## src/rtl/genetico_serial_array_if.sv

```systemverilog
// Handshake/bus bundle for genetico_serial_array: serial config, test-vector
// input and evaluation/fitness results.
`timescale 1ns/1ps
interface genetico_serial_array_if #(
  parameter int unsigned N_IN  = 8,
  parameter int unsigned N_OUT = 4,
  parameter int unsigned FIT_W = 16
) ();
  logic             cfg_start;
  logic             cfg_valid;
  logic             cfg_bit;
  logic             cfg_done;
  logic             in_valid;
  logic [N_IN-1:0]  chrom_in;
  logic [N_OUT-1:0] expected;
  logic             fit_clr;
  logic             out_valid;
  logic [N_OUT-1:0] chrom_out;
  logic [N_OUT-1:0] match;
  logic [FIT_W-1:0] fitness;

  modport master (
    output cfg_start, cfg_valid, cfg_bit, in_valid, chrom_in, expected, fit_clr,
    input  cfg_done, out_valid, chrom_out, match, fitness
  );

  modport slave (
    input  cfg_start, cfg_valid, cfg_bit, in_valid, chrom_in, expected, fit_clr,
    output cfg_done, out_valid, chrom_out, match, fitness
  );
endinterface

```

## src/rtl/genetico_serial_array.sv

```systemverilog
// Serially configured feed-forward array of 2-input logic elements with a
// two-stage evaluation pipeline and a saturating match-count fitness register.
`timescale 1ns/1ps
module genetico_serial_array #(
  parameter int unsigned N_IN  = 8,
  parameter int unsigned N_LE  = 27,
  parameter int unsigned N_OUT = 4,
  parameter int unsigned SEL_W = 6,
  parameter int unsigned FIT_W = 16
) (
  input  logic                    clk,
  input  logic                    rst,
  genetico_serial_array_if.slave  bus
);

  localparam int unsigned LE_W   = 3 + 2 * SEL_W;
  localparam int unsigned CFG_W  = N_LE * LE_W + N_OUT * SEL_W;
  localparam int unsigned POOL_W = 2 ** SEL_W;
  localparam int unsigned CNT_W  = $clog2(CFG_W);
  localparam int unsigned SUM_W  = FIT_W + $clog2(N_OUT + 1);

  typedef enum logic {ST_IDLE, ST_LOAD} state_t;

  state_t             r_state;
  logic [CFG_W-1:0]   r_shadow;
  logic [CFG_W-1:0]   r_active;
  logic [CNT_W-1:0]   r_cnt;
  logic               r_cfg_done;

  logic               r_s1_valid;
  logic [N_IN-1:0]    r_s1_in;
  logic [N_OUT-1:0]   r_s1_exp;

  logic               r_out_valid;
  logic [N_OUT-1:0]   r_chrom_out;
  logic [N_OUT-1:0]   r_match;
  logic [FIT_W-1:0]   r_fitness;

  logic [CFG_W-1:0]   w_shadow_next;
  logic               w_commit;
  logic [N_OUT-1:0]   w_out;
  logic [SUM_W-1:0]   w_fit_sum;
  logic [FIT_W-1:0]   w_fit_next;

  // Unused pool slots stay 0, so selects pointing at later LEs or past the
  // last source read constant 0 and the array can never form a loop.
  function automatic logic [N_OUT-1:0] eval_array(input logic [CFG_W-1:0] cfg,
                                                  input logic [N_IN-1:0]  vin);
    logic [POOL_W-1:0] pool;
    logic [2:0]        func;
    logic [SEL_W-1:0]  sel_a;
    logic [SEL_W-1:0]  sel_b;
    logic [SEL_W-1:0]  sel_o;
    logic              a;
    logic              b;
    logic              y;
    logic [N_OUT-1:0]  res;
    pool            = '0;
    pool[N_IN-1:0]  = vin;
    res             = '0;
    for (int k = 0; k < int'(N_LE); k++) begin
      func  = cfg[k*LE_W + 2*SEL_W +: 3];
      sel_a = cfg[k*LE_W + SEL_W +: SEL_W];
      sel_b = cfg[k*LE_W +: SEL_W];
      a     = pool[sel_a];
      b     = pool[sel_b];
      case (func)
        3'd0:    y = a & b;
        3'd1:    y = a | b;
        3'd2:    y = a ^ b;
        3'd3:    y = ~(a & b);
        3'd4:    y = ~(a | b);
        3'd5:    y = ~(a ^ b);
        3'd6:    y = ~a;
        default: y = a;
      endcase
      pool[N_IN + k] = y;
    end
    for (int m = 0; m < int'(N_OUT); m++) begin
      sel_o  = cfg[N_LE*LE_W + m*SEL_W +: SEL_W];
      res[m] = pool[sel_o];
    end
    return res;
  endfunction

  function automatic logic [SUM_W-1:0] popcount(input logic [N_OUT-1:0] v);
    logic [SUM_W-1:0] s;
    s = '0;
    for (int i = 0; i < int'(N_OUT); i++) begin
      s = s + SUM_W'(v[i]);
    end
    return s;
  endfunction

  assign w_shadow_next = {r_shadow[CFG_W-2:0], bus.cfg_bit};
  assign w_commit      = !bus.cfg_start && bus.cfg_valid &&
                         (r_cnt == CNT_W'(CFG_W - 1));
  assign w_out         = eval_array(r_active, r_s1_in);
  assign w_fit_sum     = SUM_W'(r_fitness) + popcount(r_match);
  assign w_fit_next    = (w_fit_sum > SUM_W'({FIT_W{1'b1}})) ? {FIT_W{1'b1}}
                                                             : w_fit_sum[FIT_W-1:0];

  // Bitstream loader; the final accepted bit commits shadow to active.
  always_ff @(posedge clk or posedge rst) begin
    if (rst) begin
      r_state    <= ST_IDLE;
      r_shadow   <= '0;
      r_active   <= '0;
      r_cnt      <= '0;
      r_cfg_done <= 1'b0;
    end else begin
      r_cfg_done <= 1'b0;
      if (bus.cfg_start) begin
        r_cnt   <= '0;
        r_state <= ST_IDLE;
      end else if (bus.cfg_valid) begin
        r_shadow <= w_shadow_next;
        if (w_commit) begin
          r_active   <= w_shadow_next;
          r_cnt      <= '0;
          r_state    <= ST_IDLE;
          r_cfg_done <= 1'b1;
        end else begin
          r_cnt   <= (r_state == ST_IDLE) ? CNT_W'(1) : r_cnt + CNT_W'(1);
          r_state <= ST_LOAD;
        end
      end
    end
  end

  // Two-stage evaluation pipeline plus fitness accumulation.
  always_ff @(posedge clk or posedge rst) begin
    if (rst) begin
      r_s1_valid  <= 1'b0;
      r_s1_in     <= '0;
      r_s1_exp    <= '0;
      r_out_valid <= 1'b0;
      r_chrom_out <= '0;
      r_match     <= '0;
      r_fitness   <= '0;
    end else begin
      r_s1_valid  <= bus.in_valid;
      r_s1_in     <= bus.chrom_in;
      r_s1_exp    <= bus.expected;
      r_out_valid <= r_s1_valid;
      if (r_s1_valid) begin
        r_chrom_out <= w_out;
        r_match     <= ~(w_out ^ r_s1_exp);
      end
      if (w_commit || bus.fit_clr) begin
        r_fitness <= '0;
      end else if (r_out_valid) begin
        r_fitness <= w_fit_next;
      end
    end
  end

  assign bus.cfg_done  = r_cfg_done;
  assign bus.out_valid = r_out_valid;
  assign bus.chrom_out = r_chrom_out;
  assign bus.match     = r_match;
  assign bus.fitness   = r_fitness;

endmodule

```

## src/flat_wrapper.sv

```systemverilog
// flat-port wrapper written by rule: the top's interface ports become plain ports
module genetico_serial_array_flat 
#(
  parameter int unsigned N_IN  = 8,
  parameter int unsigned N_LE  = 27,
  parameter int unsigned N_OUT = 4,
  parameter int unsigned SEL_W = 6,
  parameter int unsigned FIT_W = 16
)
  (clk, rst, bus_cfg_start, bus_cfg_valid, bus_cfg_bit, bus_in_valid, bus_chrom_in, bus_expected, bus_fit_clr, bus_cfg_done, bus_out_valid, bus_chrom_out, bus_match, bus_fitness);
  genetico_serial_array_if #(.N_IN(N_IN), .N_OUT(N_OUT), .FIT_W(FIT_W)) bus_i ();
  input  logic clk;
  input  logic rst;
  input wire logic [$bits(bus_i.cfg_start)-1:0] bus_cfg_start;
  input wire logic [$bits(bus_i.cfg_valid)-1:0] bus_cfg_valid;
  input wire logic [$bits(bus_i.cfg_bit)-1:0] bus_cfg_bit;
  input wire logic [$bits(bus_i.in_valid)-1:0] bus_in_valid;
  input wire logic [$bits(bus_i.chrom_in)-1:0] bus_chrom_in;
  input wire logic [$bits(bus_i.expected)-1:0] bus_expected;
  input wire logic [$bits(bus_i.fit_clr)-1:0] bus_fit_clr;
  output wire logic [$bits(bus_i.cfg_done)-1:0] bus_cfg_done;
  output wire logic [$bits(bus_i.out_valid)-1:0] bus_out_valid;
  output wire logic [$bits(bus_i.chrom_out)-1:0] bus_chrom_out;
  output wire logic [$bits(bus_i.match)-1:0] bus_match;
  output wire logic [$bits(bus_i.fitness)-1:0] bus_fitness;
  assign bus_i.cfg_start = bus_cfg_start;
  assign bus_i.cfg_valid = bus_cfg_valid;
  assign bus_i.cfg_bit = bus_cfg_bit;
  assign bus_i.in_valid = bus_in_valid;
  assign bus_i.chrom_in = bus_chrom_in;
  assign bus_i.expected = bus_expected;
  assign bus_i.fit_clr = bus_fit_clr;
  assign bus_cfg_done = bus_i.cfg_done;
  assign bus_out_valid = bus_i.out_valid;
  assign bus_chrom_out = bus_i.chrom_out;
  assign bus_match = bus_i.match;
  assign bus_fitness = bus_i.fitness;
  genetico_serial_array #(.N_IN(N_IN), .N_LE(N_LE), .N_OUT(N_OUT), .SEL_W(SEL_W), .FIT_W(FIT_W)) u_core (.clk(clk), .rst(rst), .bus(bus_i));
endmodule
```

## config.mk

```make
export PLATFORM = asap7
export DESIGN_NAME = genetico_serial_array_flat
export DESIGN_NICKNAME = d
export VERILOG_FILES = /design/src/rtl/genetico_serial_array_if.sv /design/src/rtl/genetico_serial_array.sv /design/src/flat_wrapper.sv
export SDC_FILE = /design/constraint.sdc
export NUM_CORES = 2
export LEC_CHECK = 0
export ABC_AREA = 1
export BUFFER_PORTS_ARGS = -buffer_cell BUFx2_ASAP7_75t_R
export CORE_MARGIN = 1.5
export CORE_UTILIZATION = 60
export CORNER = WC
export DETAILED_ROUTE_END_ITERATION = 8
export PLACE_DENSITY = 0.78
export SLEW_MARGIN = 20
export SYNTH_ARGS = -nofsm -noshare
export SYNTH_HDL_FRONTEND = slang
export SYNTH_SLANG_ARGS = --single-unit
```

## constraint.sdc

```tcl
# times in ps, capacitances in fF
create_clock -name clk -period 8320 [get_ports clk]
set_input_delay 1664 -clock clk [delete_from_list [all_inputs] [get_ports clk]]
set_output_delay 1664 -clock clk [all_outputs]
set_load 2 [all_outputs]
```

==> metrics.yaml <==
outcome: "complete, no violations"
ir_worst_vdd_uv: 255
die_h_um: 40.9
holdWs_ps: 86.1
path_max_fanout: 21
async_flop_share: 1.00
ys_seq_area_frac: 0.399
syn2layout_area_growth_pct: 6.73
netlist.area_leader.share: 0.399
comb_power_share: 0.227
vias_per_cell: 8.08
switchingPower_mw: 0.0716
crit_buf_inv: 16
swShare: 0.320
postCtsSetupRepairBufs: 0
critPathLaunchType: "flip-flop"
wl_m2_um: 6350
finalSetupTns_ps: 0
drv_cap: 0
final_area_um2: 918
portBuffers: 44
wire_per_inst_um: 2.58
mostFrequentLayoutCell: "AO21x1"
synth.distinct_cells: 42
synth_area_leaders: "DFFASRHQNx1 40%, AO21x1 20%, NOR2x1 7.2%"
grt_pass1_vias: 57600
grt_max_degree: 112
htree_levels: 2
initial_core_util: 0.606
place_area_um2: 891
finalCritPeriodShare: 0.924
drv_slew: 0
synth-xor-area-share: 0.00431
core.rowCount: 139
crit_path_frequent_cell: "AOI21x1"
relSlewSlack: 0.173
drt_iter0_drc: 2167
power.leakage_nw: 9810
synth_area_um2: 860
layout_common_cells: "1941 x AO21x1, 1180 x INVx1, 906 x DFFASRHQNx1, 906 x TIEHIx1, 705 x NOR2x1"
seq_power_share: 0.419
grt_pass1_wl_um: 31800
wl_m3_um: 11200
cts_num_sinks: 906
holdBufCountCts: 0
syn_inst: 7086
clockPowerShare: 0.354
diodes: 0
drc: 0
rsz0062_at_grt: "no"
gp_congestion: 0.608
clkTransAtPathRegs_ps: 25
clk_latency_ps: 165
hp-class: "flip-flop to flip-flop"
internal_power_mw: 0.142
cp_data_required_time_ps: 8438
synth_flop_cell: "DFFASRHQNx1"
gr-usage-all-layers: 0.147
ctsResizeCount: 0
cts_buffers: 52
drive_above_1_share: 0.0894
setup_viol: 0
avgSynthCellArea_um2: 0.121
drtPass1Iterations: 4
powerDensity_mw_per_mm2: 244
dieArea_mm2: 0.00167
ant_nets: 0
dr_total_vias: 65900
cpPeakStageDelay_ps: 116
root_buffer: "BUFx8"
drt_wl_total_um: 21100
synth_compound_area_frac: 0.316
crit_path_end_kind: "flip-flop"
layout_min_cycle_time_ps: 7684
fin_worst_skew_ps: 20.2
nets: 7788
coreArea_mm2: 0.00142
cp.arrival_ps: 7802
die_w_um: 40.9
yosysTopAreaCell: "DFFASRHQNx1"
cts_max_path_buffers: 3
critPathTopFamily: "compound AO/OA/AOI/OAI gates"
synth_comb_area_leader: "compound AO/OA/AOI/OAI gates"
synthAdderAreaFrac: 0.000712
hpwl_um: 14200
critical_path_class: "flip-flop to flip-flop"
synth_simple_gate_area_share: 0.181
tightest_slew_ps: 265
cts_tree: "built"
synth_seq_cells: 906
ios: 45
rrSetupSlack_ps: 636
yosysWarnings: 1
m4WireLength_um: 3040
grt_overflow: 0
fillers: 7652
hold_viol: 0
crit_slowest_cell: "INVx1"
clock.fmax_mhz: 130
==> power groups by stage <==
stage	Combinational (mW)	Clock [mW]	Sequential, mW
3_3_place_gp	0.0491	0	0.0949
3_5_place_dp	0.0497	0	0.0950
4_1_cts	0.0499	0.0794	0.0936
5_1_grt	0.0530	0.0825	0.0942
2_1_floorplan	0.0447	0	0.0961
6_report	0.0508	0.0793	0.0936
==> cell families (layout without fill, tap and decap cells) <==
group                    count (synthesis)  count (layout)
XOR/XNOR                                23              23
flip-flops                             906             906
other                                    1             906
adder cells (fa/ha/maj)                  3               3
AND/OR/NAND/NOR                       1711            1711
AO/OA/AOI/OAI                         2813            2813
buffers and inverters                 1629            1448
==> cells in the mapped netlist, types with 3 or more instances <==
| cell | count |
|---|---|
| AO21x1 | 1941 |
| INVx1 | 1184 |
| DFFASRHQNx1 | 906 |
| NOR2x1 | 706 |
| AND3x1 | 487 |
| BUFx2 | 404 |
| AOI21x1 | 263 |
| OAI21x1 | 256 |
| NAND2x1 | 242 |
| OA21x2 | 191 |
| AND2x2 | 124 |
| OA211x2 | 63 |
| OR3x1 | 49 |
| AO221x1 | 41 |
| NAND3x1 | 31 |
| BUFx3 | 18 |
| NAND2x2 | 17 |
| AO32x1 | 16 |
| XOR2x2 | 16 |
| AO22x1 | 15 |
| AOI221x1 | 14 |
| NOR3x1 | 14 |
| AND4x1 | 12 |
| NOR2x2 | 10 |
| BUFx4f | 9 |
| AND5x1 | 7 |
| OR4x1 | 7 |
| XNOR2x2 | 6 |
| AOI22x1 | 5 |
| OAI22x1 | 5 |
| INVx2 | 4 |
| AOI211x1 | 3 |
| BUFx4 | 3 |
| BUFx6f | 3 |
| FAx1 | 3 |
| INVx5 | 3 |
| OR5x1 | 3 |
==> final timing paths <==
kind / start / endpoint / cells past startpoint
max reg2reg: u_core.r_s1_in[5]$_DFF_PP0_ / u_core.bus.match[2]$_DFFE_PP0P_ / 209
max: u_core.r_s1_in[5]$_DFF_PP0_ / u_core.bus.match[2]$_DFFE_PP0P_ / 209
min: u_core.bus.fitness[6]$_DFFE_PP0P_ / u_core.bus.fitness[6]$_DFFE_PP0P_ / 1
min in group asynchronous: rst / u_core.r_shadow[308]$_DFFE_PP0P_ / 2
max in group asynchronous: rst / u_core.r_shadow[248]$_DFFE_PP0P_ / 6
min reg2reg: u_core.bus.fitness[6]$_DFFE_PP0P_ / u_core.bus.fitness[6]$_DFFE_PP0P_ / 1
==> worst register-to-register path: cells and delay by family (launching register included) <==
| family | cells | stage delay (ps) |
|---|---|---|
| simple gates | 85 | 2720 |
| compound gates | 102 | 3599 |
| buf+inv | 16 | 874 |
| xor+xnor | 6 | 335 |
| flops | 1 | 111 |
==> flip-flops by register name, summed over array words and instances, names as in the netlist <==
| register | flops |
|---|---|
| u_core.bus.cfg_done | 1 |
| u_core.bus.chrom_out | 4 |
| u_core.bus.fitness | 16 |
| u_core.bus.match | 4 |
| u_core.bus.out_valid | 1 |
| u_core.r_active | 429 |
| u_core.r_cnt | 9 |
| u_core.r_s1_exp | 4 |
| u_core.r_s1_in | 8 |
| u_core.r_s1_valid | 1 |
| u_core.r_shadow | 428 |
| u_core.r_state | 1 |
==> stage by stage <==
| stage | setup slack, ps | power (mW) | utilization | cells |
|---|---|---|---|---|
| 2_1_floorplan | 2182 | 0.141 | - | 7991 |
| 3_3_place_gp | 953 | 0.144 | 0.628 | 8049 |
| 3_5_place_dp | 754 | 0.145 | 0.628 | 8049 |
| 4_1_cts | 739 | 0.223 | 0.645 | 8147 |
| 5_1_grt | 337 | 0.230 | 0.647 | 8158 |
| 6_report | 636 | 0.224 | 0.647 | 8158 |
==> cell type report <==
class | count | area [um^2] | area share
Clock buffer | 71 | 19.3 | 0.0211
Clock inverter | 27 | 4.18 | 0.00456
Inverter | 1191 | 52.4 | 0.0571
Multi-Input combinational cell | 4550 | 432 | 0.470
Sequential cell | 906 | 343 | 0.374
Tap cell | 348 | 10.1 | 0.0111
Tie cell | 906 | 39.6 | 0.0432
Timing Repair Buffer | 159 | 17.4 | 0.0189
==> layer usage <==
layer  part of all wire  track usage
M2                 0.30        0.338
M6              0.00043            0
M3                 0.53        0.327
M4                 0.14       0.0267
M7                    0            0
M5                0.023       0.0225
Note: power is estimated with default switching activity, not from simulation.
